===== config.mk =====
export PLATFORM = asap7
export DESIGN_NAME = udp_frame_rx
export DESIGN_NICKNAME = d
export VERILOG_FILES = /design/src/rtl/udp_frame_rx.sv
export SDC_FILE = /design/constraint.sdc
export NUM_CORES = 1
export LEC_CHECK = 0
export CORE_MARGIN = 1
export CORE_UTILIZATION = 30
export CORNER = BC
export CTS_CLUSTER_SIZE = 40
export DETAILED_ROUTE_END_ITERATION = 7
export DONT_BUFFER_PORTS = 1
export SYNTH_ARGS = -nofsm -noshare
export SYNTH_HDL_FRONTEND = slang
export SYNTH_SLANG_ARGS = --single-unit
export TNS_END_PERCENT = 100

===== constraint.sdc =====
# times in ps, capacitances in fF
create_clock -name clk -period 691 [get_ports clk]
set_input_delay 138.2 -clock clk [delete_from_list [all_inputs] [get_ports clk]]
set_output_delay 138.2 -clock clk [all_outputs]
set_load 2 [all_outputs]

===== src/rtl/udp_frame_rx.sv =====
// udp_frame_rx: byte-wide Ethernet/IPv4/UDP receiver. It filters on MAC, IP and
// port, streams the UDP payload, and gives a good/bad verdict once per frame
// using an internal CRC-32 and a frame length check.
module udp_frame_rx #(
   parameter logic [47:0] LOCAL_MAC   = 48'h02_00_00_00_00_01,
   parameter logic [31:0] LOCAL_IP    = 32'hC0A8_0164,
   parameter logic [15:0] LOCAL_PORT  = 16'd5000,
   parameter int          MAX_PAYLOAD = 1472
)(
   input  logic        clk,
   input  logic        rst,
   input  logic [7:0]  rx_data,
   input  logic        rx_valid,
   output logic [7:0]  payload_data,
   output logic        payload_valid,
   output logic        payload_last,
   output logic        frame_good,
   output logic        frame_bad,
   output logic [15:0] drop_count
);

   typedef enum logic [3:0] {
      IDLE, PREAMBLE, ETH_HDR, IP_HDR, UDP_HDR, PAYLOAD, PAD, DROP, CHECK
   } state_t;

   localparam logic [16:0] MAX_LEN     = 17'(8 + MAX_PAYLOAD);
   localparam logic [31:0] CRC_RESIDUE = 32'hDEBB20E3;

   state_t      state;
   logic [4:0]  hdr_idx;
   logic        loc_ok, bc_ok;
   logic [7:0]  hi_byte;
   logic [15:0] udp_len;
   logic [10:0] pay_rem;
   logic        pay_done, reject, suppress, sync_wait;
   logic [10:0] byte_cnt;
   logic [31:0] crc;

   logic [7:0]  exp_mac, exp_ip;
   logic [15:0] hdr_word;
   logic        hdr_bad, counting, frame_ok;
   logic [31:0] crc_nxt;

   // One reflected CRC-32 step over a whole byte, LSB first
   function automatic logic [31:0] crc_byte(input logic [31:0] c, input logic [7:0] d);
      logic [31:0] r;
      r = c ^ {24'h0, d};
      for (int i = 0; i < 8; i++)
         r = r[0] ? ((r >> 1) ^ 32'hEDB88320) : (r >> 1);
      return r;
   endfunction

   // Header field expectations and the per-byte reject decision
   always_comb begin
      exp_mac = 8'h00;
      case (hdr_idx)
         5'd0: exp_mac = LOCAL_MAC[47:40];
         5'd1: exp_mac = LOCAL_MAC[39:32];
         5'd2: exp_mac = LOCAL_MAC[31:24];
         5'd3: exp_mac = LOCAL_MAC[23:16];
         5'd4: exp_mac = LOCAL_MAC[15:8];
         5'd5: exp_mac = LOCAL_MAC[7:0];
         default: ;
      endcase
      exp_ip = 8'h00;
      case (hdr_idx)
         5'd16: exp_ip = LOCAL_IP[31:24];
         5'd17: exp_ip = LOCAL_IP[23:16];
         5'd18: exp_ip = LOCAL_IP[15:8];
         5'd19: exp_ip = LOCAL_IP[7:0];
         default: ;
      endcase
      hdr_word = {hi_byte, rx_data};
      hdr_bad  = 1'b0;
      case (state)
         ETH_HDR:
            if (hdr_idx < 5'd6)
               hdr_bad = !(loc_ok && rx_data == exp_mac) && !(bc_ok && rx_data == 8'hFF);
            else if (hdr_idx == 5'd12)
               hdr_bad = (rx_data != 8'h08);
            else if (hdr_idx == 5'd13)
               hdr_bad = (rx_data != 8'h00);
         IP_HDR:
            if (hdr_idx == 5'd0)
               hdr_bad = (rx_data != 8'h45);
            else if (hdr_idx == 5'd9)
               hdr_bad = (rx_data != 8'h11);
            else if (hdr_idx >= 5'd16)
               hdr_bad = (rx_data != exp_ip);
         UDP_HDR:
            if (hdr_idx == 5'd3)
               hdr_bad = (hdr_word != LOCAL_PORT);
            else if (hdr_idx == 5'd5)
               hdr_bad = (hdr_word < 16'd8) || ({1'b0, hdr_word} > MAX_LEN);
         default: ;
      endcase
      counting = state inside {ETH_HDR, IP_HDR, UDP_HDR, PAYLOAD, PAD, DROP};
      crc_nxt  = crc_byte(crc, rx_data);
      frame_ok = !reject && pay_done && (crc == CRC_RESIDUE) &&
                 (byte_cnt >= 11'd64) && (byte_cnt <= 11'd1518);
   end

   // Receive FSM with registered payload stream and verdict pulses
   always_ff @(posedge clk or posedge rst) begin
      if (rst) begin
         state         <= IDLE;
         hdr_idx       <= '0;
         loc_ok        <= 1'b0;
         bc_ok         <= 1'b0;
         hi_byte       <= '0;
         udp_len       <= '0;
         pay_rem       <= '0;
         pay_done      <= 1'b0;
         reject        <= 1'b0;
         suppress      <= 1'b0;
         sync_wait     <= 1'b1;   // a frame may be in flight when reset drops
         byte_cnt      <= '0;
         crc           <= 32'hFFFFFFFF;
         payload_data  <= '0;
         payload_valid <= 1'b0;
         payload_last  <= 1'b0;
         frame_good    <= 1'b0;
         frame_bad     <= 1'b0;
         drop_count    <= '0;
      end else begin
         payload_valid <= 1'b0;
         payload_last  <= 1'b0;
         frame_good    <= 1'b0;
         frame_bad     <= 1'b0;
         if (!rx_valid) sync_wait <= 1'b0;
         if (rx_valid && counting) begin
            crc <= crc_nxt;
            if (byte_cnt != '1) byte_cnt <= byte_cnt + 11'd1;
         end
         case (state)
            IDLE: begin
               reject   <= 1'b0;
               pay_done <= 1'b0;
               suppress <= 1'b0;
               crc      <= 32'hFFFFFFFF;
               byte_cnt <= '0;
               if (rx_valid) begin
                  if (sync_wait) begin
                     // tail of a frame cut by reset: swallow it silently
                     state    <= DROP;
                     suppress <= 1'b1;
                  end else if (rx_data == 8'h55) begin
                     state <= PREAMBLE;
                  end else begin
                     state  <= DROP;
                     reject <= 1'b1;
                  end
               end
            end
            PREAMBLE: begin
               if (!rx_valid) state <= CHECK;
               else if (rx_data == 8'hD5) begin
                  state   <= ETH_HDR;
                  hdr_idx <= '0;
                  loc_ok  <= 1'b1;
                  bc_ok   <= 1'b1;
               end else if (rx_data != 8'h55) begin
                  state  <= DROP;
                  reject <= 1'b1;
               end
            end
            ETH_HDR, IP_HDR, UDP_HDR: begin
               if (!rx_valid) state <= CHECK;
               else if (hdr_bad) begin
                  state  <= DROP;
                  reject <= 1'b1;
               end else begin
                  hdr_idx <= hdr_idx + 5'd1;
                  hi_byte <= rx_data;
                  if (state == ETH_HDR && hdr_idx < 5'd6) begin
                     loc_ok <= loc_ok && (rx_data == exp_mac);
                     bc_ok  <= bc_ok && (rx_data == 8'hFF);
                  end
                  if (state == UDP_HDR && hdr_idx == 5'd5) udp_len <= hdr_word;
                  if (state == ETH_HDR && hdr_idx == 5'd13) begin
                     state   <= IP_HDR;
                     hdr_idx <= '0;
                  end
                  if (state == IP_HDR && hdr_idx == 5'd19) begin
                     state   <= UDP_HDR;
                     hdr_idx <= '0;
                  end
                  if (state == UDP_HDR && hdr_idx == 5'd7) begin
                     if (udp_len == 16'd8) begin
                        state    <= PAD;
                        pay_done <= 1'b1;
                     end else begin
                        state   <= PAYLOAD;
                        pay_rem <= 11'(udp_len - 16'd8);
                     end
                  end
               end
            end
            PAYLOAD: begin
               if (!rx_valid) state <= CHECK;
               else begin
                  payload_data  <= rx_data;
                  payload_valid <= 1'b1;
                  payload_last  <= (pay_rem == 11'd1);
                  pay_rem       <= pay_rem - 11'd1;
                  if (pay_rem == 11'd1) begin
                     state    <= PAD;
                     pay_done <= 1'b1;
                  end
               end
            end
            PAD:  if (!rx_valid) state <= CHECK;
            DROP: if (!rx_valid) state <= suppress ? IDLE : CHECK;
            CHECK: begin
               state <= IDLE;
               if (frame_ok) frame_good <= 1'b1;
               else begin
                  frame_bad <= 1'b1;
                  if (drop_count != 16'hFFFF) drop_count <= drop_count + 16'd1;
               end
            end
            default: state <= IDLE;
         endcase
      end
   end

endmodule


======== After elaboration in Yosys (flattened, before gate mapping) ========
Index checks and enable logic that the tools add are counted.
storage, ports and cells
  register bits ........................... 121
  bits of input ports ..................... 11
  output and inout port bits .............. 28
  word-level logic and storage cells ...... 223
cells by class
  $add $sub $neg .......................... 5
  $lt $le $gt $ge ......................... 6
  equality and inequality tests ........... 52
  multiplexer cells ....................... 91
  bitwise operators ....................... 11
  reduce and logical (&&, ||, !) cells .... 39
operators with widths
  cell                                                                        count
  32-bit 2-to-1 mux                                                           10
  13-bit NOT with 14-bit output                                               8
  11-bit 2-to-1 mux                                                           8
  4-bit 2-to-1 mux                                                            14
  1-bit 2-to-1 mux                                                            40
  32-bit equality test (second input constant)                                1
  8-bit one-hot mux with 4 select lines                                       1
  32-bit by 8-bit bitwise XOR with 32-bit output                              1
  5-bit 2-to-1 mux                                                            6
  2-bit inequality test (second input constant)                               15
  4-bit one-hot mux with 6 select lines                                       1
  6-bit AND reduction                                                         4
  11-bit one-hot mux with 2 select lines                                      1
  5-bit equality test (second input constant)                                 4
  16-bit by 1-bit adder with 16-bit output (second input constant)            1
  16-bit by 4-bit equality test with 1-bit output (second input constant)     1
  4-bit by 3-bit equality test with 1-bit output (second input constant)      4
  8-bit equality test (second input constant)                                 2
  16-bit by 11-bit > comparator with 1-bit output (second input constant)     1
  16-bit by 4-bit < comparator with 1-bit output (second input constant)      1
  16-bit by 13-bit inequality test with 1-bit output (second input constant)  1
  16-bit inequality test (second input constant)                              1
  8-bit by 7-bit inequality test with 1-bit output (second input constant)    2
  5-bit by 4-bit equality test with 1-bit output (second input constant)      3
  46 further kinds                                                            73

======== Logic depth before layout (Yosys ltp) ========
Gate-level depths: netlist of run 1.
  depth in word-level cells ............... 19
  gate-level depth with buffers ........... 11
  gate-level depth less buffers ........... 7

======== Least setup slack after synthesis of run 1 ========
No wires, ideal clock.
  kind .................................... input -> register
  start point ............................. in rx_data[4]
  end point ............................... reg hi_byte[0]
  library setup time ...................... 14.7 ps
  arrival ................................. 354.3 ps
  required time ........................... 676.3 ps
  slack ................................... 322.0 ps
  cell stages on the path ................. 8
  buffers on the path ..................... 1
  cells stage by stage .................... BUFx2 > OR5x1 > OR4x1 > AOI221x1 > AOI211x1 > AOI211x1 > NAND2x2 > OA21x2
between the ends
  cells in the longest elaborated chain, start to end .. 8
  elaborated cells between the ends (all ways) .. 27
  those cells by class .................... order compare: 2; eq/ne: 7; mux: 9; bitwise: 1; reduce/logical: 8
RTL lines
  what                                                                                    RTL line  text
  from (decl)                                                                             12        input logic [7:0] rx_data,
  branches (longest 5 deep; another with 16-bit by 4-bit < comparator with 1-bit output)  -
  1-bit one-hot mux with 3 select lines (*)                                               75        case (state)
  1-bit NOT (no source line) (*)                                                          -
  3-bit AND reduction (no source line) (*)                                                -
  to (signal assigned)                                                                    174       hi_byte <= rx_data;
  to (decl)                                                                               32        logic [7:0] hi_byte;
Every way passes the cells marked *.
A chain may end at the register's enable or synchronous reset.

======== Worst setup path after layout of run 1 ========
  start point ............................. reg state[1]
  end point ............................... reg udp_len[1]
between the ends
  cells in the longest elaborated chain, start to end .. 4
  elaborated cells between the ends (all ways) .. 8
  those cells by class .................... eq/ne: 3; mux: 1; bitwise: 1; reduce/logical: 3
RTL lines
  what                                                                                                                     RTL line      text
  from (decl)                                                                                                              29            state_t state;
  from (signal assigned)                                                                                                   213           DROP: if (!rx_valid) state <= suppress ? IDLE : CHECK;
  4-bit by 3-bit equality test with 1-bit output / 4-bit by 2-bit equality test with 1-bit output (equally long branches)  75, 135, 179
  1-bit one-hot mux with 3 select lines                                                                                    75
  1-bit NOT (no source line)                                                                                               -
  4-bit AND reduction (no source line) (*)                                                                                 -
  to (signal assigned)                                                                                                     179           if (state == UDP_HDR && hdr_idx == 5'd5) udp_len <= hdr_word;
  to (decl)                                                                                                                33            logic [15:0] udp_len;
Every way passes the cells marked *; elsewhere a longest branch is shown, timed or not.

==> metrics, run 1 <==
status=complete, no violations; skew final=4.57 ps; sequential area share after synthesis=39.7%; num ports=39; DRT Pass-1 Iters=4; Antenna Diode Count=0; vias in the first global route=6766; area delta synth->final=9.97%; Tot Pwr=between 0.0015 and 0.002 W; Clock Sinks=121; H-tree depth reported by CTS=4; combinational power share=56.8%; synth warn=1; Clock power frac=16.2%; CP Launch Point=state[1]$_DFFE_PP0P_; worst-path fanout max=17; setup violators final=0; total die area=roughly 470 µm²; Reg-to-Reg End=udp_len[1]$_DFFE_PP0P_; leakage power=67.6 nW; fin crit period=381 ps; GR Util All Layers=6.61%; worst hold endpoint=udp_len[14]$_DFFE_PP0P_; Sw Ratio=between 30% and 40%; # hold bufs at CTS=0; DRT Wirelength=between 2 and 3 mm; final period utilization=55.1%; post-CTS resize count=0; setup ws final=310 ps; Mapped Cells=between 700 and 800; CP Capture Type=register; first-pass GRT wire length=about 3.9 mm; fmax=roughly 2600 MHz; FF-to-FF Start=state[1]$_DFFE_PP0P_; critical path arrival=428 ps; Synth cell types=41; GRT Residual Overflow=0; Sw Pwr=approximately 0.00073 W; PD cells=14800 nW/µm²; Hold Vio Cnt, Final=0; Yosys reg bits=121; hold depth=1; initial cell density of the core=30.4%; final setup TNS=0 ps; core area=about 380 µm²; most frequent cell after synthesis=DFFASRHQNx1; internal power=between 0.001 and 0.0015 W; post-DR wirelength/cell=between 2 and 2.5 µm; top cells by count, synth=DFFASRHQNx1 (121), XNOR2x2 (77), INVx1 (76); Worst slew margin=56.2%; CP Class=register to register; Die Ht=21.6 µm; CTS tree=done; HP Class=register to register; Worst-Skew Late Latency=64 ps; Reg clk slew, reported paths=between 10 and 15 ps; Worst Tran Pin Value=between 100 and 150 ps; nets@finish=~890; Port Buf Inserts=0; register-to-register setup slack=310 ps; pre-CTS WS=292 ps; CTS buffer count=17; initial detailed-routing violation count=slightly above 200; CTS root buf=BUFx4; fin. max-slew vios=0; Worst Hold Launch=udp_len[14]$_DFFE_PP0P_; R2R cell count=7; top cells by area, synth=DFFASRHQNx1 (40%), XNOR2x2 (11%), AOI22x1 (4.3%); vias per cell=7.67; area leader, netlist=DFFASRHQNx1; Sequential Power Share=27.0%; RSZ-0062 raised after global routing=false; max_cap viols=0; mean post-synth cell area=0.148 µm²; num rows=72; Routed Antenna Nets=0; kind of start point of the critical path=register; layout cell share with drive strength beyond 1=26.4%; vias=7920; post-CTS repair timing setup buffer count=0; RePlAce Congestion=0.587; Chip Width=roughly 22 µm; maximum clock path buffer count=2; final routed DRC violation total=0; area share of the largest cell type after synthesis=39.7%; Worst EP required=~740 ps; share of flip-flops with an asynchronous set or reset=100%; Synth Flop Type=DFFASRHQNx1; largest net degree at the start of global routing=slightly below 80; VDD IR max=4320 µV; hpwl dp=around 1.8 mm; netlist area before placement=115 µm²
==> placed cells by master, fill, tap and decap left out, drive strengths merged, types with 3 or more instances in the layout <==
cell	synthesis	routed
AO32	4	4
BUF	45	24
AO21	42	42
AND3	44	44
OR2	15	15
AOI21	39	39
OR3	17	17
OA211	8	8
AND2	38	38
OAI22	11	11
OR5	12	12
AND4	25	25
AOI221	3	3
INV	79	89
AOI211	7	7
DFFASRHQN	121	121
NAND2	35	35
AO22	3	3
AND5	12	12
AO221	5	5
XOR2	15	15
OR4	18	18
OAI21	7	7
XNOR2	77	77
TIEHI	1	121
OA21	35	35
AOI22	34	34
NOR2	18	18
==> worst max-delay path by stage <==
stage	end	slack, ps	depth (start not counted)
2_1_floorplan	crc[0]$_DFFE_PP1P_	201	1
3_3_place_gp	udp_len[1]$_DFFE_PP0P_	294	7
3_5_place_dp	udp_len[1]$_DFFE_PP0P_	292	7
4_1_cts	udp_len[1]$_DFFE_PP0P_	315	7
5_1_grt	udp_len[1]$_DFFE_PP0P_	302	7
6_report	udp_len[1]$_DFFE_PP0P_	310	7
==> critical path: stages (launching register included) <==
cell and delay (ps):
DFFASRHQNx1 76, INVx1 40, OR5x1 50, NOR3x1 12
AO22x1 39, AOI21x1 44, NAND2x1 66, OA21x2 28
==> flip-flops by register name, summed over array words and instances, names as in the netlist <==
signal,flops
suppress,1
drop_count,16
state,4
sync_wait,1
reject,1
payload_valid,1
pay_done,1
udp_len,16
hi_byte,8
byte_cnt,11
payload_data,8
payload_last,1
bc_ok,1
frame_bad,1
frame_good,1
crc,32
loc_ok,1
hdr_idx,5
pay_rem,11
==> metal layers <==
metal / part of all wire (%) / global-route usage [%] / wire [µm]
M2: 40 / 16.0 / 988
M3: 48 / 12.4 / 1200
M4: 9.7 / 2.01 / 242
M5: 2.8 / 1.96 / 71
M6: 0 / 0 / 0
M7: 0 / 0 / 0
==> power by group through the flow <==
stage | clock, W | sequential [W] | combinational [W]
detailed placement | 0 | 0.000513 | 0.00107
CTS | 0.000310 | 0.000508 | 0.00107
floorplan | 0 | 0.000468 | 0.00104
global route | 0.000318 | 0.000516 | 0.00111
global placement | 0 | 0.000512 | 0.00107
finish | 0.000306 | 0.000509 | 0.00107
==> cell type report <==
cell class,count,area (µm²)
clock buffer,21,4.18
sequential,121,45.9
tap,144,4.20
multi-input combinational,533,62.2
fill,1723,253
timing repair buffer,3,0.496
tie,121,5.29
inverter,79,3.57
clock inverter,11,1.21
==> per-stage QoR <==
step           hold WS (ps)  cells  utilization [%]  area [µm²]
2_1_floorplan          34.9    899                -         121
3_3_place_gp           36.8   1000             31.9         121
3_5_place_dp           36.8   1000             31.9         121
4_1_cts                37.1   1032             33.3         127
5_1_grt                37.9   1033             33.4         127
6_report               36.6   1033             33.4         127
==> cells by family (layout without fill, tap and decap cells) <==
group,Yosys count,count (layout),share of synthesized area [%]
other,1,121,0.0379
xor gates and xnor gates,92,92,12.8
AOI/OAI and AO/OA,203,203,21.2
buffers and inverters,124,114,6.40
DFF,121,121,39.7
and+or+nand+nor,238,238,19.8
(Power assumes the default switching activity.)
==> inputs of run 2 (changes only) <==
Clock period 691 ps to 313 ps, I/O delays scaled along.
==> metrics, run 2 (synthesis gave the netlist of run 1 again) <==
M2 usage=15.1% (-0.99 points); initial detailed-routing violation count=226 (+9.2%); kind of start point of the critical path=register; Antenna Diode Count=0 (unchanged); Worst path slowest cell=DFFASRHQNx1; max reg flops=32 (unchanged); fin. max-slew vios=0 (unchanged); vias in the first global route=6969 (+3.0%); CTS root buf=BUFx4; num rows=72 (unchanged); max_cap viols=0 (unchanged); M3 global-route usage=13.0% (+0.56 points); CTS buffer count=17 (unchanged); critical path's top delay family=simple AND/OR/NAND/NOR gates; setup violators final=0 (unchanged); Reg-to-Reg End=udp_len[3]$_DFFE_PP0P_; largest net degree at the start of global routing=61 (-22%); Worst-Skew Late Latency=64 ps (about the same); leakage power=69.6 nW (+3.0%); post-CTS resize count=0 (unchanged); Chip Width=21.6 µm (unchanged); routing usage on M4=1.97% (-0.042 points); initial cell density of the core=30.4% (unchanged); fin crit period=290 ps (-90.6 ps); biggest cell delay along the critical path=67 ps (-9 ps); maximum clock path buffer count=2 (unchanged); hold depth=1 (unchanged); post-DR wirelength/cell=2.33 µm (-3.7%); H-tree depth reported by CTS=4 (unchanged); register-to-register setup slack=23 ps (-287 ps); layout cell share with drive strength beyond 1=28.4% (+1.9 points); Top Usage Layer GRT=M2; vias per cell=7.45 (-2.8%); RePlAce Congestion=0.586 (-0.12%); GR Util All Layers=6.53% (-0.080 points); critical path arrival=338 ps (-90 ps); final period utilization=92.7% (+38 points); CP Class=register to register; worst-path fanout max=11 (-6); Worst slew margin=63.6% (+7.4 points); VDD IR max=10200 µV (+140%); Hold Vio Cnt, Final=0 (unchanged); first-pass GRT wire length=3.84 mm (-0.41%); vias=7877 (-0.54%); status=complete, no violations; final setup TNS=0 ps (unchanged); Worst EP required=361 ps (-378 ps); hpwl dp=1.78 mm (-1.2%); Final Util=33.8% (+0.40 points); post-CTS repair timing setup buffer count=0 (unchanged); worst hold endpoint=hi_byte[1]$_DFFE_PP0P_; HP Class=input port to register; num ports=39 (unchanged); PD cells=32400 nW/µm² (+120%); CP Capture Type=register; GRT Residual Overflow=0 (unchanged); Top reg by flops=crc; Worst Tran Pin Value=116 ps (-23.7 ps); Port Buf Inserts=0 (unchanged); Worst Hold Launch=rx_data[1]; # hold bufs at CTS=2 (+2); skew final=4.89 ps (+0.323 ps); core area=380 µm² (unchanged); Largest regs=crc x32, drop_count x16, udp_len x16; fmax=3450 MHz (+31%); critical path, cell by cell=AND5x1 > XNOR2x2 > AND4x1 > NAND3x1 > AOI21x1 > NAND2x1 > OA21x2; most frequent cells in the layout=DFFASRHQNx1 (121), TIEHIx1 (121), XNOR2x2 (77); Reg clk slew, reported paths=11 ps (about the same); RSZ-0062 raised after global routing=false; nets@finish=912 (+2.8%); final routed DRC violation total=0 (unchanged); FF-to-FF Start=hdr_idx[3]$_DFFE_PP0P_; CTS tree=done; DRT Pass-1 Iters=3 (-1); Clock Sinks=121 (unchanged); Buf/Inv on CP=0 (-1); R2R cell count=7 (unchanged); area delta synth->final=11.3%; DRT Wirelength=2.46 mm (-1.5%); Routed Antenna Nets=0 (unchanged); total die area=467 µm² (unchanged); Die Ht=21.6 µm (unchanged)
## run 2: cell types whose count changed in the layout (fill, tap and decap cells not counted), moves of 2 or more
cell | before | now
BUFx3 | 2 | 24
BUFx2 | 0 | 4
INVx4 | 5 | 2
BUFx6f | 0 | 2
INVx3 | 3 | 5
## run 2: worst max path at each step
stage	startpoint	to	slack, ps	depth (start not counted)
floorplan	rx_data[4]	hi_byte[0]$_DFFE_PP0P_	20	8
global placement	hdr_idx[3]$_DFFE_PP0P_	udp_len[3]$_DFFE_PP0P_	31	7
detailed placement	hdr_idx[3]$_DFFE_PP0P_	udp_len[3]$_DFFE_PP0P_	30	7
CTS	hdr_idx[3]$_DFFE_PP0P_	udp_len[1]$_DFFE_PP0P_	23	7
global route	hdr_idx[3]$_DFFE_PP0P_	udp_len[3]$_DFFE_PP0P_	15	7
finish	hdr_idx[3]$_DFFE_PP0P_	udp_len[3]$_DFFE_PP0P_	23	7
## run 2: area by class of cell
class / count / area, µm²
clock buffers: 22 / 4.10
well taps: 144 / 4.20
flip-flops and latches: 121 / 45.9
repair buffers: 28 / 2.54
clock inverters: 9 / 0.773
inverters: 79 / 3.57
tie cells: 121 / 5.29
multi-input cells: 533 / 62.2
fillers: 1732 / 251
## run 2: through the flow
| stage | instance area (µm²) | hold slack (ps) | setup slack [ps] | cells | power [W] |
|---|---|---|---|---|---|
| after floorplan | 121 | 34.9 | 19.6 | 899 | 0.00334 |
| after global placement | 124 | 36.9 | 31.2 | 1024 | 0.00351 |
| after detailed placement | 124 | 37.0 | 29.6 | 1024 | 0.00352 |
| after CTS | 129 | 0.420 | 23.4 | 1057 | 0.00417 |
| after global routing | 129 | 0.146 | 14.8 | 1057 | 0.00430 |
| final | 129 | 4.20 | 22.8 | 1057 | 0.00416 |
## run 2: power by group
part	internal [W]	total [W]	switching [W]
Combinational	0.00135	0.00244	0.00109
Sequential	0.000842	0.00108	0.000235
Clock	0.000377	0.000644	0.000267
Total	0.00257	0.00416	0.00159
## run 2: metal layers
layer / wire length [µm] / part of all wire, %
M5: 73 / 3.0
M6: 0 / 0
M3: 1230 / 50
M4: 239 / 9.7
M2: 920 / 37
M7: 0 / 0
